This design was run with modified .lib files in place of the original ASAP7 PDK's. Gate delays, capacitances and power were changed (see the excerpt below), so these are not the results of the original ASAP7. The PDK's .lef, .gds and wire RC files are unchanged.

[src/rtl/cacheline_adaptor_if.sv]
`default_nettype none
// ---------------------------------------------------------------------------
// cacheline_adaptor_if : line-request and burst-memory bus bundle
// Rev 1.0
// ---------------------------------------------------------------------------
interface cacheline_adaptor_if #(
  parameter int LINE_W  = 256,
  parameter int BURST_W = 64,
  parameter int ADDR_W  = 32
);
  logic              u_read;
  logic              u_write;
  logic [ADDR_W-1:0] u_address;
  logic [LINE_W-1:0] u_wdata;
  logic [LINE_W-1:0] u_rdata;
  logic              u_resp;

  logic               m_read;
  logic               m_write;
  logic [ADDR_W-1:0]  m_address;
  logic [BURST_W-1:0] m_wdata;
  logic [BURST_W-1:0] m_rdata;
  logic               m_resp;

  // master: the environment (cache side and memory side); slave: the adaptor
  modport master (
    output u_read, u_write, u_address, u_wdata, m_rdata, m_resp,
    input  u_rdata, u_resp, m_read, m_write, m_address, m_wdata
  );

  modport slave (
    input  u_read, u_write, u_address, u_wdata, m_rdata, m_resp,
    output u_rdata, u_resp, m_read, m_write, m_address, m_wdata
  );
endinterface
`default_nettype wire

[src/rtl/cacheline_adaptor.sv]
`default_nettype none
// ---------------------------------------------------------------------------
// cacheline_adaptor : splits line reads/writes into sequential memory beats
// Rev 1.0
// ---------------------------------------------------------------------------
module cacheline_adaptor #(
  parameter int LINE_W  = 256,
  parameter int BURST_W = 64,
  parameter int ADDR_W  = 32
) (
  input  logic               clk,
  input  logic               rst,
  cacheline_adaptor_if.slave bus
);
  localparam int BEATS = LINE_W / BURST_W;
  localparam int CNT_W = (BEATS > 1) ? $clog2(BEATS) : 1;
  localparam logic [ADDR_W-1:0] ALIGN_MASK = ~(ADDR_W'(LINE_W / 8) - 1'b1);
  localparam logic [CNT_W-1:0]  LAST_BEAT  = CNT_W'(BEATS - 1);

  typedef enum logic [1:0] {IDLE, READ, WRITE, DONE} state_t;

  state_t            state_q, state_d;
  logic [CNT_W-1:0]  beat_q, beat_d;
  logic [ADDR_W-1:0] addr_q, addr_d;
  logic [LINE_W-1:0] wdata_q, wdata_d;
  logic [LINE_W-1:0] rdata_q, rdata_d;
  logic              m_read_q, m_read_d;
  logic              m_write_q, m_write_d;
  logic              u_resp_q, u_resp_d;

  always_comb begin
    state_d   = state_q;
    beat_d    = beat_q;
    addr_d    = addr_q;
    wdata_d   = wdata_q;
    rdata_d   = rdata_q;
    m_read_d  = 1'b0;
    m_write_d = 1'b0;
    u_resp_d  = 1'b0;
    case (state_q)
      IDLE: begin
        // read has priority if upstream raises both
        if (bus.u_read) begin
          addr_d   = bus.u_address & ALIGN_MASK;
          beat_d   = '0;
          state_d  = READ;
          m_read_d = 1'b1;
        end else if (bus.u_write) begin
          addr_d    = bus.u_address & ALIGN_MASK;
          wdata_d   = bus.u_wdata;
          beat_d    = '0;
          state_d   = WRITE;
          m_write_d = 1'b1;
        end
      end
      READ: begin
        m_read_d = 1'b1;
        if (bus.m_resp) begin
          rdata_d[beat_q*BURST_W +: BURST_W] = bus.m_rdata;
          beat_d = beat_q + 1'b1;
          if (beat_q == LAST_BEAT) begin
            beat_d   = '0;
            state_d  = DONE;
            m_read_d = 1'b0;
            u_resp_d = 1'b1;
          end
        end
      end
      WRITE: begin
        m_write_d = 1'b1;
        if (bus.m_resp) begin
          beat_d = beat_q + 1'b1;
          if (beat_q == LAST_BEAT) begin
            beat_d    = '0;
            state_d   = DONE;
            m_write_d = 1'b0;
            u_resp_d  = 1'b1;
          end
        end
      end
      default: state_d = IDLE;
    endcase
  end

  always_ff @(posedge clk or posedge rst) begin
    if (rst) begin
      state_q   <= IDLE;
      beat_q    <= '0;
      addr_q    <= '0;
      wdata_q   <= '0;
      rdata_q   <= '0;
      m_read_q  <= 1'b0;
      m_write_q <= 1'b0;
      u_resp_q  <= 1'b0;
    end else begin
      state_q   <= state_d;
      beat_q    <= beat_d;
      addr_q    <= addr_d;
      wdata_q   <= wdata_d;
      rdata_q   <= rdata_d;
      m_read_q  <= m_read_d;
      m_write_q <= m_write_d;
      u_resp_q  <= u_resp_d;
    end
  end

  assign bus.m_read    = m_read_q;
  assign bus.m_write   = m_write_q;
  assign bus.u_resp    = u_resp_q;
  assign bus.u_rdata   = rdata_q;
  assign bus.m_address = (m_read_q || m_write_q) ? addr_q : '0;
  assign bus.m_wdata   = wdata_q[beat_q*BURST_W +: BURST_W];
endmodule
`default_nettype wire

[src/flat_wrapper.sv]
// flat-port wrapper written by rule: the top's interface ports become plain ports
module cacheline_adaptor_flat 
#(
  parameter int LINE_W  = 256,
  parameter int BURST_W = 64,
  parameter int ADDR_W  = 32
)
  (clk, rst, bus_u_read, bus_u_write, bus_u_address, bus_u_wdata, bus_m_rdata, bus_m_resp, bus_u_rdata, bus_u_resp, bus_m_read, bus_m_write, bus_m_address, bus_m_wdata);
  cacheline_adaptor_if #(.LINE_W(LINE_W), .BURST_W(BURST_W), .ADDR_W(ADDR_W)) bus_i ();
  input  logic clk;
  input  logic rst;
  input wire logic [$bits(bus_i.u_read)-1:0] bus_u_read;
  input wire logic [$bits(bus_i.u_write)-1:0] bus_u_write;
  input wire logic [$bits(bus_i.u_address)-1:0] bus_u_address;
  input wire logic [$bits(bus_i.u_wdata)-1:0] bus_u_wdata;
  input wire logic [$bits(bus_i.m_rdata)-1:0] bus_m_rdata;
  input wire logic [$bits(bus_i.m_resp)-1:0] bus_m_resp;
  output wire logic [$bits(bus_i.u_rdata)-1:0] bus_u_rdata;
  output wire logic [$bits(bus_i.u_resp)-1:0] bus_u_resp;
  output wire logic [$bits(bus_i.m_read)-1:0] bus_m_read;
  output wire logic [$bits(bus_i.m_write)-1:0] bus_m_write;
  output wire logic [$bits(bus_i.m_address)-1:0] bus_m_address;
  output wire logic [$bits(bus_i.m_wdata)-1:0] bus_m_wdata;
  assign bus_i.u_read = bus_u_read;
  assign bus_i.u_write = bus_u_write;
  assign bus_i.u_address = bus_u_address;
  assign bus_i.u_wdata = bus_u_wdata;
  assign bus_i.m_rdata = bus_m_rdata;
  assign bus_i.m_resp = bus_m_resp;
  assign bus_u_rdata = bus_i.u_rdata;
  assign bus_u_resp = bus_i.u_resp;
  assign bus_m_read = bus_i.m_read;
  assign bus_m_write = bus_i.m_write;
  assign bus_m_address = bus_i.m_address;
  assign bus_m_wdata = bus_i.m_wdata;
  cacheline_adaptor #(.LINE_W(LINE_W), .BURST_W(BURST_W), .ADDR_W(ADDR_W)) u_core (.clk(clk), .rst(rst), .bus(bus_i));
endmodule
[config.mk]
export PLATFORM = asap7
export DESIGN_NAME = cacheline_adaptor_flat
export DESIGN_NICKNAME = d
export VERILOG_FILES = /design/src/rtl/cacheline_adaptor_if.sv /design/src/rtl/cacheline_adaptor.sv /design/src/flat_wrapper.sv
export SDC_FILE = /design/constraint.sdc
export NUM_CORES = 1
export LEC_CHECK = 0
export BC_NLDM_LIB_FILES = /design/modified/asap7sc7p5t_AO_RVT_FF_nldm_211120.lib /design/modified/asap7sc7p5t_INVBUF_RVT_FF_nldm_220122.lib /design/modified/asap7sc7p5t_OA_RVT_FF_nldm_211120.lib /design/modified/asap7sc7p5t_SIMPLE_RVT_FF_nldm_211120.lib /design/modified/asap7sc7p5t_SEQ_RVT_FF_nldm_220123.lib
export BUFFER_PORTS_ARGS = -buffer_cell BUFx4_ASAP7_75t_R
export CAP_MARGIN = 20
export CORE_ASPECT_RATIO = 2
export CORE_UTILIZATION = 55
export CORNER = BC
export CTS_BUF_LIST = BUFx4_ASAP7_75t_R BUFx8_ASAP7_75t_R BUFx16f_ASAP7_75t_R
export CTS_CLUSTER_SIZE = 14
export DETAILED_ROUTE_END_ITERATION = 7
export PLACE_DENSITY = 0.94
export SYNTH_ARGS = -nofsm -noshare
export SYNTH_HDL_FRONTEND = slang
export SYNTH_SLANG_ARGS = --single-unit
[constraint.sdc]
# times in ps, capacitances in fF
create_clock -name clk -period 1170 [get_ports clk]
set_input_delay 234 -clock clk [delete_from_list [all_inputs] [get_ports clk]]
set_output_delay 234 -clock clk [all_outputs]
set_load 2 [all_outputs]
[asap7_excerpts/config.mk]
# Excerpt of asap7/config.mk
# A value set with ?= is a default, which the design's own settings replace.
export DONT_USE_CELLS          = *x1p*_ASAP7* *xp*_ASAP7*
export DONT_USE_CELLS          += SDF* ICG*
export IO_PLACER_H             ?= M4
export IO_PLACER_V             ?= M5
export PLACE_DENSITY ?= 0.60
export MIN_ROUTING_LAYER       ?= M2
export MIN_CLK_ROUTING_LAYER   ?= M4
export MAX_ROUTING_LAYER       ?= M7
[asap7_excerpts/tech.lef]
# Excerpt of asap7/lef/asap7_tech_1x_201209.lef
LAYER M2
  TYPE ROUTING ;
  DIRECTION HORIZONTAL ;
  WIDTH 0.018 ;
  PITCH 0.045 0.036 ;
END M2
LAYER M3
  TYPE ROUTING ;
  DIRECTION VERTICAL ;
  PITCH 0.036 ;
  WIDTH 0.018 ;
END M3
LAYER M4
  TYPE ROUTING ;
  DIRECTION HORIZONTAL ;
  PITCH 0.048 ;
  WIDTH 0.024 ;
END M4
LAYER M5
  TYPE ROUTING ;
  DIRECTION VERTICAL ;
  PITCH 0.048 ;
  WIDTH 0.024 ;
END M5
LAYER M6
  TYPE ROUTING ;
  DIRECTION HORIZONTAL ;
  PITCH 0.064 ;
  WIDTH 0.032 ;
END M6
LAYER M7
  TYPE ROUTING ;
  DIRECTION VERTICAL ;
  PITCH 0.064 ;
  WIDTH 0.032 ;
  TYPE ROUTING ;
  DIRECTION VERTICAL ;
END M7
# Excerpt of asap7/lef/asap7sc7p5t_28_R_1x_220121a.lef
SITE asap7sc7p5t
  CLASS CORE ;
  SIZE 0.054 BY 0.270 ;
END asap7sc7p5t
[asap7_excerpts/setRC.tcl]
# Excerpt of asap7/setRC.tcl
# Resistance in kohm and capacitance in fF, per um of wire. Final timing uses extracted values instead.
set_layer_rc -layer M2 -resistance 4.62311E-02 -capacitance 1.84542E-01
set_layer_rc -layer M3 -resistance 3.63251E-02 -capacitance 1.53955E-01
set_layer_rc -layer M4 -resistance 2.03083E-02 -capacitance 1.89434E-01
set_layer_rc -layer M5 -resistance 1.93005E-02 -capacitance 1.71593E-01
set_layer_rc -layer M6 -resistance 1.18619E-02 -capacitance 1.76146E-01
set_layer_rc -layer M7 -resistance 1.25311E-02 -capacitance 1.47030E-01
set_wire_rc -signal -resistance 3.23151E-02 -capacitance 1.73323E-01
set_wire_rc -clock -resistance 5.13971E-02 -capacitance 1.44549E-01
[asap7_excerpts/modified/cells.lib]
/* modified .lib (not the original values) */
/* An excerpt, not the whole library; the values are the modified ones that the flow read. It holds,
   for a selection of cell families, the type with the most total area after synthesis. Some cells
   of the worst setup path after synthesis are included. Delay tables are given for some arcs of
   that path, cut to the rows and columns near its slews and loads. Where several tables fit an
   arc's edges, the slowest sets its delay; tables that set no delay on this path are left out.
   Further tables are examples, with their first few index points only. All files have the units and
   conditions of the first. Other cells, attributes and tables are omitted. */
/* /design/modified/asap7sc7p5t_AO_RVT_FF_nldm_211120.lib (modified) */
library (asap7sc7p5t_AO_RVT_FF_nldm_211120) {
  delay_model : table_lookup;
  capacitive_load_unit (1,ff);
  leakage_power_unit : "1pW";
  time_unit : "1ps";
  voltage_unit : "1V";
  input_threshold_pct_fall : 50;
  input_threshold_pct_rise : 50;
  nom_voltage : 0.77;
  output_threshold_pct_fall : 50;
  output_threshold_pct_rise : 50;
  slew_lower_threshold_pct_fall : 10;
  slew_lower_threshold_pct_rise : 10;
  slew_upper_threshold_pct_fall : 90;
  slew_upper_threshold_pct_rise : 90;
  lu_table_template (delay_template_7x7_x1) {
    variable_1 : input_net_transition;
    variable_2 : total_output_net_capacitance;
  }
  cell (AO21x1_ASAP7_75t_R) {
    area : 0.08748;
    leakage_power () {
      value : 77.9143;
    }
    pin (Y) {
      direction : output;
      function : "(A1 * A2) + (B)";
      timing () {
        related_pin : "B";
        timing_sense : positive_unate;
        timing_type : combinational;
        when : "(!A1 * A2)";
        cell_fall (delay_template_7x7_x1) {
          index_1 ("5, 10");
          index_2 ("0.72, 1.44, 2.88");
          values ( \
            "15.1358, 17.3406, 21.1709", \
            "16.2617, 18.4683, 22.2873" \
          );
        }
      }
    }
    pin (A1) {
      direction : input;
      capacitance : 0.527007;
      rise_capacitance : 0.527007;
      fall_capacitance : 0.519857;
    }
    pin (A2) {
      direction : input;
      capacitance : 0.539047;
      rise_capacitance : 0.539047;
      fall_capacitance : 0.538901;
    }
    pin (B) {
      direction : input;
      capacitance : 0.539294;
      rise_capacitance : 0.532795;
      fall_capacitance : 0.539294;
    }
  }
}
/* /design/modified/asap7sc7p5t_INVBUF_RVT_FF_nldm_220122.lib (modified) */
library (asap7sc7p5t_INVBUF_RVT_FF_nldm_211120) {
  lu_table_template (delay_template_7x7_x1) {
    variable_1 : input_net_transition;
    variable_2 : total_output_net_capacitance;
  }
  cell (BUFx12f_ASAP7_75t_R) {
    area : 0.26244;
    leakage_power () {
      value : 485.33;
    }
    pin (Y) {
      direction : output;
      function : "A";
    }
    pin (A) {
      direction : input;
      capacitance : 2.65379;
      rise_capacitance : 2.65379;
      fall_capacitance : 2.64885;
    }
  }
  cell (BUFx2_ASAP7_75t_R) {
    area : 0.0729;
    pin (Y) {
      direction : output;
      function : "A";
      timing () {
        related_pin : "A";
        timing_sense : positive_unate;
        timing_type : combinational;
        cell_rise (delay_template_7x7_x1) {
          index_1 ("10, 20");
          index_2 ("5.76, 11.52, 23.04");
          values ( \
            "19.1227, 26.2606, 40.2912", \
            "21.6139, 28.7508, 42.7914" \
          );
        }
      }
    }
    pin (A) {
      direction : input;
      capacitance : 0.588583;
      rise_capacitance : 0.588583;
      fall_capacitance : 0.58824;
    }
  }
  cell (BUFx3_ASAP7_75t_R) {
    area : 0.08748;
    pin (Y) {
      direction : output;
      function : "A";
      timing () {
        related_pin : "A";
        timing_sense : positive_unate;
        timing_type : combinational;
        cell_rise (delay_template_7x7_x1) {
          index_1 ("10, 20, 40");
          index_2 ("2.88, 5.76, 11.52");
          values ( \
            "13.5954, 16.2512, 21.1338", \
            "16.0954, 18.7628, 23.6058", \
            "19.4382, 22.1357, 27.0635" \
          );
        }
      }
    }
    pin (A) {
      direction : input;
      capacitance : 0.707383;
      rise_capacitance : 0.707233;
      fall_capacitance : 0.707383;
    }
  }
  cell (BUFx6f_ASAP7_75t_R) {
    area : 0.1458;
    pin (Y) {
      direction : output;
      function : "A";
      timing () {
        related_pin : "A";
        timing_sense : positive_unate;
        timing_type : combinational;
        cell_rise (delay_template_7x7_x1) {
          index_1 ("5, 10, 20");
          index_2 ("5.76, 11.52");
          values ( \
            "11.848, 14.5505", \
            "13.2897, 15.9687", \
            "15.6401, 18.3307" \
          );
        }
      }
    }
    pin (A) {
      direction : input;
      capacitance : 1.35982;
      rise_capacitance : 1.35982;
      fall_capacitance : 1.35621;
    }
  }
  cell (INVx1_ASAP7_75t_R) {
    area : 0.04374;
    leakage_power () {
      value : 30.3331;
    }
    pin (Y) {
      direction : output;
      function : "!A";
      timing () {
        related_pin : "A";
        timing_sense : negative_unate;
        timing_type : combinational;
        cell_rise (delay_template_7x7_x1) {
          index_1 ("5, 10");
          index_2 ("0.72, 1.44");
          values ( \
            "3.1918, 4.40543", \
            "4.1001, 5.43889" \
          );
        }
      }
    }
    pin (A) {
      direction : input;
      capacitance : 0.847808;
      rise_capacitance : 0.847761;
      fall_capacitance : 0.847808;
    }
  }
}
/* /design/modified/asap7sc7p5t_OA_RVT_FF_nldm_211120.lib (modified) */
library (asap7sc7p5t_OA_RVT_FF_nldm_211120) {
  lu_table_template (delay_template_7x7_x1) {
    variable_1 : input_net_transition;
    variable_2 : total_output_net_capacitance;
  }
  power_lut_template (power_template_7x7_x1) {
    variable_1 : input_transition_time;
    variable_2 : total_output_net_capacitance;
  }
  cell (OA211x2_ASAP7_75t_R) {
    area : 0.11664;
    pin (Y) {
      direction : output;
      function : "(A1 * B * C) + (A2 * B * C)";
      timing () {
        related_pin : "B";
        timing_sense : positive_unate;
        timing_type : combinational;
        when : "(A1 * A2 * C)";
        cell_fall (delay_template_7x7_x1) {
          index_1 ("5, 10, 20");
          index_2 ("1.44, 2.88");
          values ( \
            "15.854, 17.6389", \
            "16.8358, 18.6187", \
            "18.775, 20.5604" \
          );
        }
      }
    }
    pin (A1) {
      direction : input;
      capacitance : 0.470814;
      rise_capacitance : 0.466876;
      fall_capacitance : 0.470814;
    }
    pin (A2) {
      direction : input;
      capacitance : 0.496265;
      rise_capacitance : 0.495958;
      fall_capacitance : 0.496265;
    }
    pin (B) {
      direction : input;
      capacitance : 0.380205;
      rise_capacitance : 0.380205;
      fall_capacitance : 0.374353;
    }
    pin (C) {
      direction : input;
      capacitance : 0.389117;
      rise_capacitance : 0.389117;
      fall_capacitance : 0.382054;
    }
  }
  cell (OA21x2_ASAP7_75t_R) {
    area : 0.10206;
    leakage_power () {
      value : 78.1394;
    }
    pin (Y) {
      direction : output;
      function : "(A1 * B) + (A2 * B)";
      internal_power () {
        related_pin : "B";
        when : "(!A1 * A2)";
        rise_power (power_template_7x7_x1) {
          index_1 ("5, 10");
          index_2 ("1.44, 2.88, 5.76");
          values ( \
            "0.159192, 0.166559, 0.174768", \
            "0.154866, 0.161744, 0.17039" \
          );
        }
      }
    }
    pin (A1) {
      direction : input;
      capacitance : 0.537971;
      rise_capacitance : 0.530804;
      fall_capacitance : 0.537971;
    }
    pin (A2) {
      direction : input;
      capacitance : 0.564186;
      rise_capacitance : 0.564186;
      fall_capacitance : 0.564126;
    }
    pin (B) {
      direction : input;
      capacitance : 0.553599;
      rise_capacitance : 0.553599;
      fall_capacitance : 0.547449;
    }
  }
}
/* /design/modified/asap7sc7p5t_SIMPLE_RVT_FF_nldm_211120.lib (modified) */
library (asap7sc7p5t_SIMPLE_RVT_FF_nldm_250407) {
  lu_table_template (delay_template_7x7) {
    variable_1 : input_net_transition;
    variable_2 : total_output_net_capacitance;
  }
  power_lut_template (power_template_7x7) {
    variable_1 : input_transition_time;
    variable_2 : total_output_net_capacitance;
  }
  cell (AND5x2_ASAP7_75t_R) {
    area : 0.2916;
    cell_leakage_power : 100.186;
    leakage_power () {
      value : 100.186;
    }
    pin (Y) {
      direction : output;
      function : "(A * B * C * D * E)";
      timing () {
        related_pin : "A";
        timing_sense : positive_unate;
        timing_type : combinational;
        cell_rise (delay_template_7x7) {
          index_1 ("5, 10, 20");
          index_2 ("5.76, 11.52");
          values ( \
            "20.0416, 26.3009", \
            "20.856, 27.1271", \
            "22.5767, 28.8304" \
          );
        }
      }
    }
    pin (A) {
      direction : input;
      capacitance : 1.28222;
      rise_capacitance : 1.27827;
      fall_capacitance : 1.28222;
    }
    pin (B) {
      direction : input;
      capacitance : 1.22555;
      rise_capacitance : 1.22555;
      fall_capacitance : 1.18896;
    }
    pin (C) {
      direction : input;
      capacitance : 1.26306;
      rise_capacitance : 1.26306;
      fall_capacitance : 1.22615;
    }
    pin (D) {
      direction : input;
      capacitance : 1.22377;
      rise_capacitance : 1.22377;
      fall_capacitance : 1.18266;
    }
    pin (E) {
      direction : input;
      capacitance : 1.20994;
      rise_capacitance : 1.20994;
      fall_capacitance : 1.16878;
    }
  }
  cell (NAND2x1_ASAP7_75t_R) {
    area : 0.08748;
    cell_leakage_power : 92.0087;
    leakage_power () {
      value : 92.0087;
    }
    pin (Y) {
      direction : output;
      function : "(!A) + (!B)";
      timing () {
        related_pin : "A";
        timing_sense : negative_unate;
        timing_type : combinational;
        cell_fall (delay_template_7x7) {
          index_1 ("20, 40");
          index_2 ("0.72, 1.44");
          values ( \
            "4.34986, 5.44478", \
            "5.0982, 6.49304" \
          );
        }
      }
      internal_power () {
        related_pin : "B";
        rise_power (power_template_7x7) {
          index_1 ("5, 10, 20");
          index_2 ("0.72, 1.44, 2.88");
          values ( \
            "0.176115, 0.19255, 0.207588", \
            "0.160627, 0.174886, 0.191472", \
            "0.155152, 0.163682, 0.175127" \
          );
        }
      }
    }
    pin (A) {
      direction : input;
      capacitance : 0.960292;
      rise_capacitance : 0.960292;
      fall_capacitance : 0.930326;
    }
    pin (B) {
      direction : input;
      capacitance : 0.961689;
      rise_capacitance : 0.960257;
      fall_capacitance : 0.961689;
    }
  }
  cell (NOR2x1_ASAP7_75t_R) {
    area : 0.08748;
    cell_leakage_power : 33.0285;
    leakage_power () {
      value : 33.0285;
    }
    pin (Y) {
      direction : output;
      function : "(!A * !B)";
      timing () {
        related_pin : "A";
        timing_sense : negative_unate;
        timing_type : combinational;
        cell_rise (delay_template_7x7) {
          index_1 ("5, 10");
          index_2 ("0.72, 1.44");
          values ( \
            "5.35426, 6.84497", \
            "6.316, 7.85429" \
          );
        }
      }
    }
    pin (A) {
      direction : input;
      capacitance : 0.99139;
      rise_capacitance : 0.958003;
      fall_capacitance : 0.99139;
    }
    pin (B) {
      direction : input;
      capacitance : 1.00481;
      rise_capacitance : 1.00481;
      fall_capacitance : 1.00303;
    }
  }
  cell (OR2x2_ASAP7_75t_R) {
    area : 0.08748;
    cell_leakage_power : 96.1191;
    leakage_power () {
      value : 96.1191;
    }
    pin (Y) {
      direction : output;
      function : "(A) + (B)";
      timing () {
        related_pin : "A";
        timing_sense : positive_unate;
        timing_type : combinational;
        cell_rise (delay_template_7x7) {
          index_1 ("5, 10, 20");
          index_2 ("1.44, 2.88");
          values ( \
            "9.42724, 10.9817", \
            "10.4573, 12.0078", \
            "12.3987, 13.9491" \
          );
        }
      }
    }
    pin (A) {
      direction : input;
      capacitance : 0.574119;
      rise_capacitance : 0.561511;
      fall_capacitance : 0.574119;
    }
    pin (B) {
      direction : input;
      capacitance : 0.572042;
      rise_capacitance : 0.572042;
      fall_capacitance : 0.571471;
    }
  }
  cell (TIEHIx1_ASAP7_75t_R) {
    area : 0.04374;
    cell_leakage_power : 0.847549;
    leakage_power () {
      value : 0.847549;
    }
    pin (H) {
      direction : output;
      function : "1";
    }
  }
  cell (XNOR2x2_ASAP7_75t_R) {
    area : 0.16038;
    cell_leakage_power : 129.667;
    leakage_power () {
      value : 129.667;
    }
    pin (Y) {
      direction : output;
      function : "(A * B) + (!A * !B)";
      timing () {
        related_pin : "A";
        timing_sense : non_unate;
        timing_type : combinational;
        cell_rise (delay_template_7x7) {
          index_1 ("5, 10");
          index_2 ("1.44, 2.88, 5.76");
          values ( \
            "19.2838, 21.3925, 25.1784", \
            "20.3584, 22.4721, 26.2541" \
          );
        }
      }
    }
    pin (A) {
      direction : input;
      capacitance : 1.2554;
      rise_capacitance : 1.24796;
      fall_capacitance : 1.2554;
    }
    pin (B) {
      direction : input;
      capacitance : 1.17663;
      rise_capacitance : 1.17663;
      fall_capacitance : 1.06513;
    }
  }
}
/* /design/modified/asap7sc7p5t_SEQ_RVT_FF_nldm_220123.lib (modified) */
library (asap7sc7p5t_SEQ_RVT_FF_nldm_220123) {
  lu_table_template (delay_template_7x7) {
    variable_1 : input_net_transition;
    variable_2 : total_output_net_capacitance;
  }
  power_lut_template (passive_power_template_7x1) {
    variable_1 : input_transition_time;
  }
  cell (DFFASRHQNx1_ASAP7_75t_R) {
    area : 0.37908;
    leakage_power () {
      value : 238.339;
    }
    pin (QN) {
      direction : output;
      function : "IQN";
      timing () {
        related_pin : "CLK";
        timing_sense : non_unate;
        timing_type : rising_edge;
        cell_rise (delay_template_7x7) {
          index_1 ("5, 10, 20");
          index_2 ("0.72, 1.44");
          values ( \
            "37.6828, 41.2853", \
            "39.2282, 42.841", \
            "41.9901, 45.6034" \
          );
        }
      }
    }
    pin (CLK) {
      direction : input;
      capacitance : 0.543404;
      rise_capacitance : 0.543404;
      fall_capacitance : 0.543195;
      internal_power () {
        when : "(!D * !RESETN * !SETN * !QN)";
        rise_power (passive_power_template_7x1) {
          index_1 ("5, 10");
          values ( \
            "0.364605, 0.359329" \
          );
        }
      }
    }
    pin (D) {
      direction : input;
      capacitance : 0.673303;
      rise_capacitance : 0.673303;
      fall_capacitance : 0.670152;
    }
    pin (RESETN) {
      direction : input;
      capacitance : 0.867142;
      rise_capacitance : 0.867142;
      fall_capacitance : 0.864327;
    }
    pin (SETN) {
      direction : input;
      capacitance : 1.25762;
      rise_capacitance : 1.25508;
      fall_capacitance : 1.25762;
    }
    ff (IQN,IQNN) {
      clear : "!SETN";
      clocked_on : "CLK";
      next_state : "!D";
      preset : "!RESETN";
    }
  }
}
Results with the modified .lib:
======== Use of the excerpt's cells after synthesis ========
cells by type
  library cell                   number  area of all instances (sq um)
  DFFASRHQNx1                    546     206.978
  OA21x2                         415     42.355
  NAND2x1                        480     41.990
  INVx1                          330     14.434
  NOR2x1                         154     13.472
  AO21x1                         144     12.597
  BUFx12f                        32      8.398
  OA211x2                        64      7.465
  OR2x2                          65      5.686
  BUFx3                          58      5.074
  BUFx2                          64      4.666
  BUFx6f                         14      2.041
  AND5x2                         2       0.583
  XNOR2x2                        1       0.160
  TIEHIx1                        1       0.044
  types not in the excerpt (11)  135     14.624
  total                          2505    380.567

======== Slew, load and delay along the worst setup path after synthesis ========
No wires, ideal clock.
launch
  path kind ............................... flip-flop to output port
  clock arrival at the launching flip-flop .. 0.0 ps
arc by arc
  library cell  arc      edge in and out  input slew (ps)  fanout  output load (fF)  cell delay (ps)  output arrival (ps)
  DFFASRHQNx1   CLK->QN  rise->rise       0.0              1       1.36              39.3             39.3
  BUFx6f        A->Y     rise->rise       18.2             10      7.60              16.1             55.4
  BUFx3         A->Y     rise->rise       10.3             10      5.89              16.4             71.9
  BUFx2         A->Y     rise->rise       13.7             10      9.60              24.8             96.7
  NAND2x1       A->Y     rise->fall       28.8             1       0.37              4.1              100.8
  OA211x2       B->Y     fall->fall       4.6              1       0.54              14.7             115.4
  AO21x1        B->Y     fall->fall       5.6              1       2.00              19.0             134.4
end of the path
  arrival ................................. 134.4 ps
  data required time ...................... 936.0 ps
  path slack .............................. 801.6 ps

Results with the modified .lib:
==> summary.md <==
| Metric | Value |
|---|---|
| Status | finished, final reports clean |
| CTS H-tree depth | 2 |
| Xor/xnor share of the synthesized area | less than 1% |
| Core Area | between 600 and 700 um^2 |
| Total GRT Usage | between 10% and 20% |
| Critical R2R Capture | u_core.wdata_q[224]$_DFFE_PP0P_ |
| TritonCTS Buffers | 44 |
| Worst-Margin Slew | just under 300 ps |
| Hold Path Class | flop to flop |
| Fin. max-slew vios | 0 |
| Finished Layout Cells | 3924 |
| Post-DP Area | roughly 470 um^2 |
| PostCTS Resize Cnt | 0 |
| Bufs on Longest Clock Path | 3 |
| Syn Area/Cell | about 0.15 um^2 |
| Simple-Gate Fraction of Synth Area | about 17% |
| WHS Path Cells | 2 |
| Post-CTS setup buffers | 0 |
| DR WL/cell | around 2.3 um |
| Clock latency at the later pin of the worst-skew pair | about 65 ps |
| R2R Path Start | u_core.state_q[0]$_DFFE_PP0P_ |
| Adder-Cell Fraction of Synth Area | 0% |
| Total power divided by cell area | approximately 7700 nW/um^2 |
| R2R Setup Slk | roughly 750 ps |
| Netlist cell types | 26 |
| Die width | ~20 um |
| Number of detailed-route iterations in the first pass | 4 |
| Yosys top cell area share | 54.4% |
| Compound-Gate Fraction of Synth Area | around a fifth |
| CTS Root Cell | BUFx8 |
| Register area share after synthesis | between 50% and 60% |
| Startpoint Class | flop |
| Syn Inst Count | between 2000 and 3000 |
| Nets@finish | 4008 |
| Detailed Place HPWL | 6450 um |
| Share of cells above drive strength 1 | 37.7% |
| Hold_sp | u_core.wdata_q[68]$_DFFE_PP0P_ |
| Max-cap violations | 0 |
| Worst Reg2Reg Path Length in Cells | 7 |
| Dpl cells | between 3000 and 4000 |
| Clock transition at path regs | 10 ps |
| CTS tree | built |
| Multi-input gate area | around 140 um^2 |
| Vias in the first global route | 24300 |
| P_leak | ~0.25 uW |
| Die Ht | a little under 40 um |
| First-pass GRT wire length | around 14000 um |
| Worst hold endpoint | u_core.wdata_q[68]$_DFFE_PP0P_ |
| Fin crit share | a little under three fifths |
| Ys Warns | 1 |
| Port Buffer Count | around 700 |
| Routability Congestion | between 0.5 and 0.6 |
| Req. time, crit path | approximately 940 ps |
| Finished Cell Area | roughly 480 um^2 |
| Synth area leader | DFFASRHQNx1 |
| Fill cells | about 2800 |
| Starting DRT DRC Count | 582 |
| Mapped cell area | 381 um^2 |
| Residual DRC | 0 |
| Diodes inserted | 0 |
| Num rows | between 100 and 150 |
| Starting Density | 55.5% |
| CTS Sinks | 546 |
| Synth top area cells | DFFASRHQNx1 (54%), OA21x2 (11%), NAND2x1 (11%) |
| Fmax | approximately 1.5 GHz |
| Worst Skew | between 6 and 7 ps |
| Fin. Hold Viols | 0 |
| Hold-fix buffer count after cts | 0 |
| Reg area | 207 um^2 |
| Die Area | roughly 800 um^2 |
| Pwr Total | 3720 uW |
| Routed WL | around 9000 um |
| Final ANT Viol Nets | 0 |
| Crit Path Category | flop to primary output |
| Pin count of the biggest net entering global routing | 156 |
| WP data arrival | slightly above 400 ps |
| Setup violators final | 0 |
| Via count | between 20000 and 30000 |
| #FFs+latches synth | between 500 and 600 |
| Grt total ovfl | 0 |
| RSZ-0062 raised after global routing | no |
| Maximum vdd drop | roughly 3 mV |
| Worst setup EP type | primary output |
| Max_slew headroom | 7.45% |
| Main combinational cell family by area after synthesis | compound AO/OA/AOI/OAI gates |
| Tmin final | about 650 ps |
| CP max FO | ~130 |
| Layout area overhead | 26.2% |
| Number of top-level pins | roughly 710 |
| Vias per cell | between 6 and 7 |
| Setup TNS | 0 ps |
==> report_power, final <==
group	leakage (uW)	internal, uW	total [uW]	switching [uW]
sequential	0.0838	1350	1620	270
clock	0.0128	218	479	261
combinational	0.157	820	1620	796
==> placed cells by master, fill, tap and decap left out, types with 64 or more instances in the layout <==
cell type    count
OA211x2         64
DFFASRHQNx1    546
OA21x2         415
OR2x2           65
NOR2x1         154
TIEHIx1        546
AO21x1         144
BUFx4          701
NAND2x1        480
INVx1          329
OAI21x1         64
==> critical path, cell delays in order, from the launching register on <==
cell,delay (ps)
DFFASRHQNx1,42
BUFx6f,28
INVx1,81
BUFx3,64
OAI21x1,7
AO21x1,18
BUFx4,19
==> cell type report <==
type                    instances  area share [%]
clock buffers                  45            2.85
multi-input cells            1454            28.8
tie cells                     551            5.02
well taps                     274            1.66
repair buffers                723            15.5
inverters                     331            3.03
flip-flops and latches        546            43.1
==> cell families after synthesis <==
group | count (synthesis)
AOI/OAI and AO/OA | 737
xor gates and xnor gates | 2
buffers and inverters | 503
DFF | 546
other | 2
and+or+nand+nor | 715
==> how the worst max path moves through the flow <==
stage	startpoint	end	cells past startpoint
floorplan	rst	u_core.addr_q[10]$_DFFE_PP0P_	1
global placement	u_core.beat_q[0]$_DFFE_PP0P_	bus_m_wdata[17]	6
detailed placement	u_core.beat_q[0]$_DFFE_PP0P_	bus_m_wdata[31]	6
CTS	u_core.beat_q[0]$_DFFE_PP0P_	bus_m_wdata[31]	6
global route	u_core.beat_q[0]$_DFFE_PP0P_	bus_m_wdata[17]	6
finish	u_core.beat_q[0]$_DFFE_PP0P_	bus_m_wdata[24]	6
==> per-layer routing <==
metal	vias up	GRT usage, %	routed length [um]
M1	9569	-	-
M2	14100	27.0	2540
M3	2311	26.5	4320
M4	295	8.94	1800
M5	2	3.49	381
M6	0	0	0
M7	-	0	0
==> sequential cells by signal, summed over array words and instances (netlist names) <==
signal	cells
u_core.wdata_q	256
u_core.state_q	2
u_core.beat_q	2
u_core.bus.u_rdata	256
u_core.bus.m_write	1
u_core.bus.m_read	1
u_core.bus.u_resp	1
u_core.addr_q	27
==> synthesized netlist by cell type <==
| cell | count |
|---|---|
| OA21x2 | 415 |
| INVx1 | 330 |
| OR4x1 | 1 |
| BUFx2 | 64 |
| DFFASRHQNx1 | 546 |
| AND5x2 | 2 |
| TIELOx1 | 1 |
| BUFx6f | 14 |
| AND3x1 | 4 |
| OR3x1 | 2 |
| XOR2x2 | 1 |
| BUFx12f | 32 |
| NAND2x1 | 480 |
| AND2x2 | 5 |
| OR2x2 | 65 |
| NOR2x1 | 154 |
| TIEHIx1 | 1 |
| OA211x2 | 64 |
| OAI21x1 | 64 |
| OR5x1 | 2 |
| AO21x1 | 144 |
| XNOR2x2 | 1 |
| BUFx4f | 4 |
| AO21x2 | 50 |
| INVx4 | 1 |
| BUFx3 | 58 |
==> through the flow <==
stage | utilization (%) | hold WS (ps) | setup WS (ps)
after global routing | 70.1 | 40.2 | 512
after global placement | 67.9 | 38.6 | 630
after CTS | 70.0 | 39.1 | 557
after floorplan | - | 37.8 | 237
after detailed placement | 68.0 | 38.7 | 631
final | 70.1 | 39.0 | 525
Note: power is estimated with default switching activity, not from simulation.
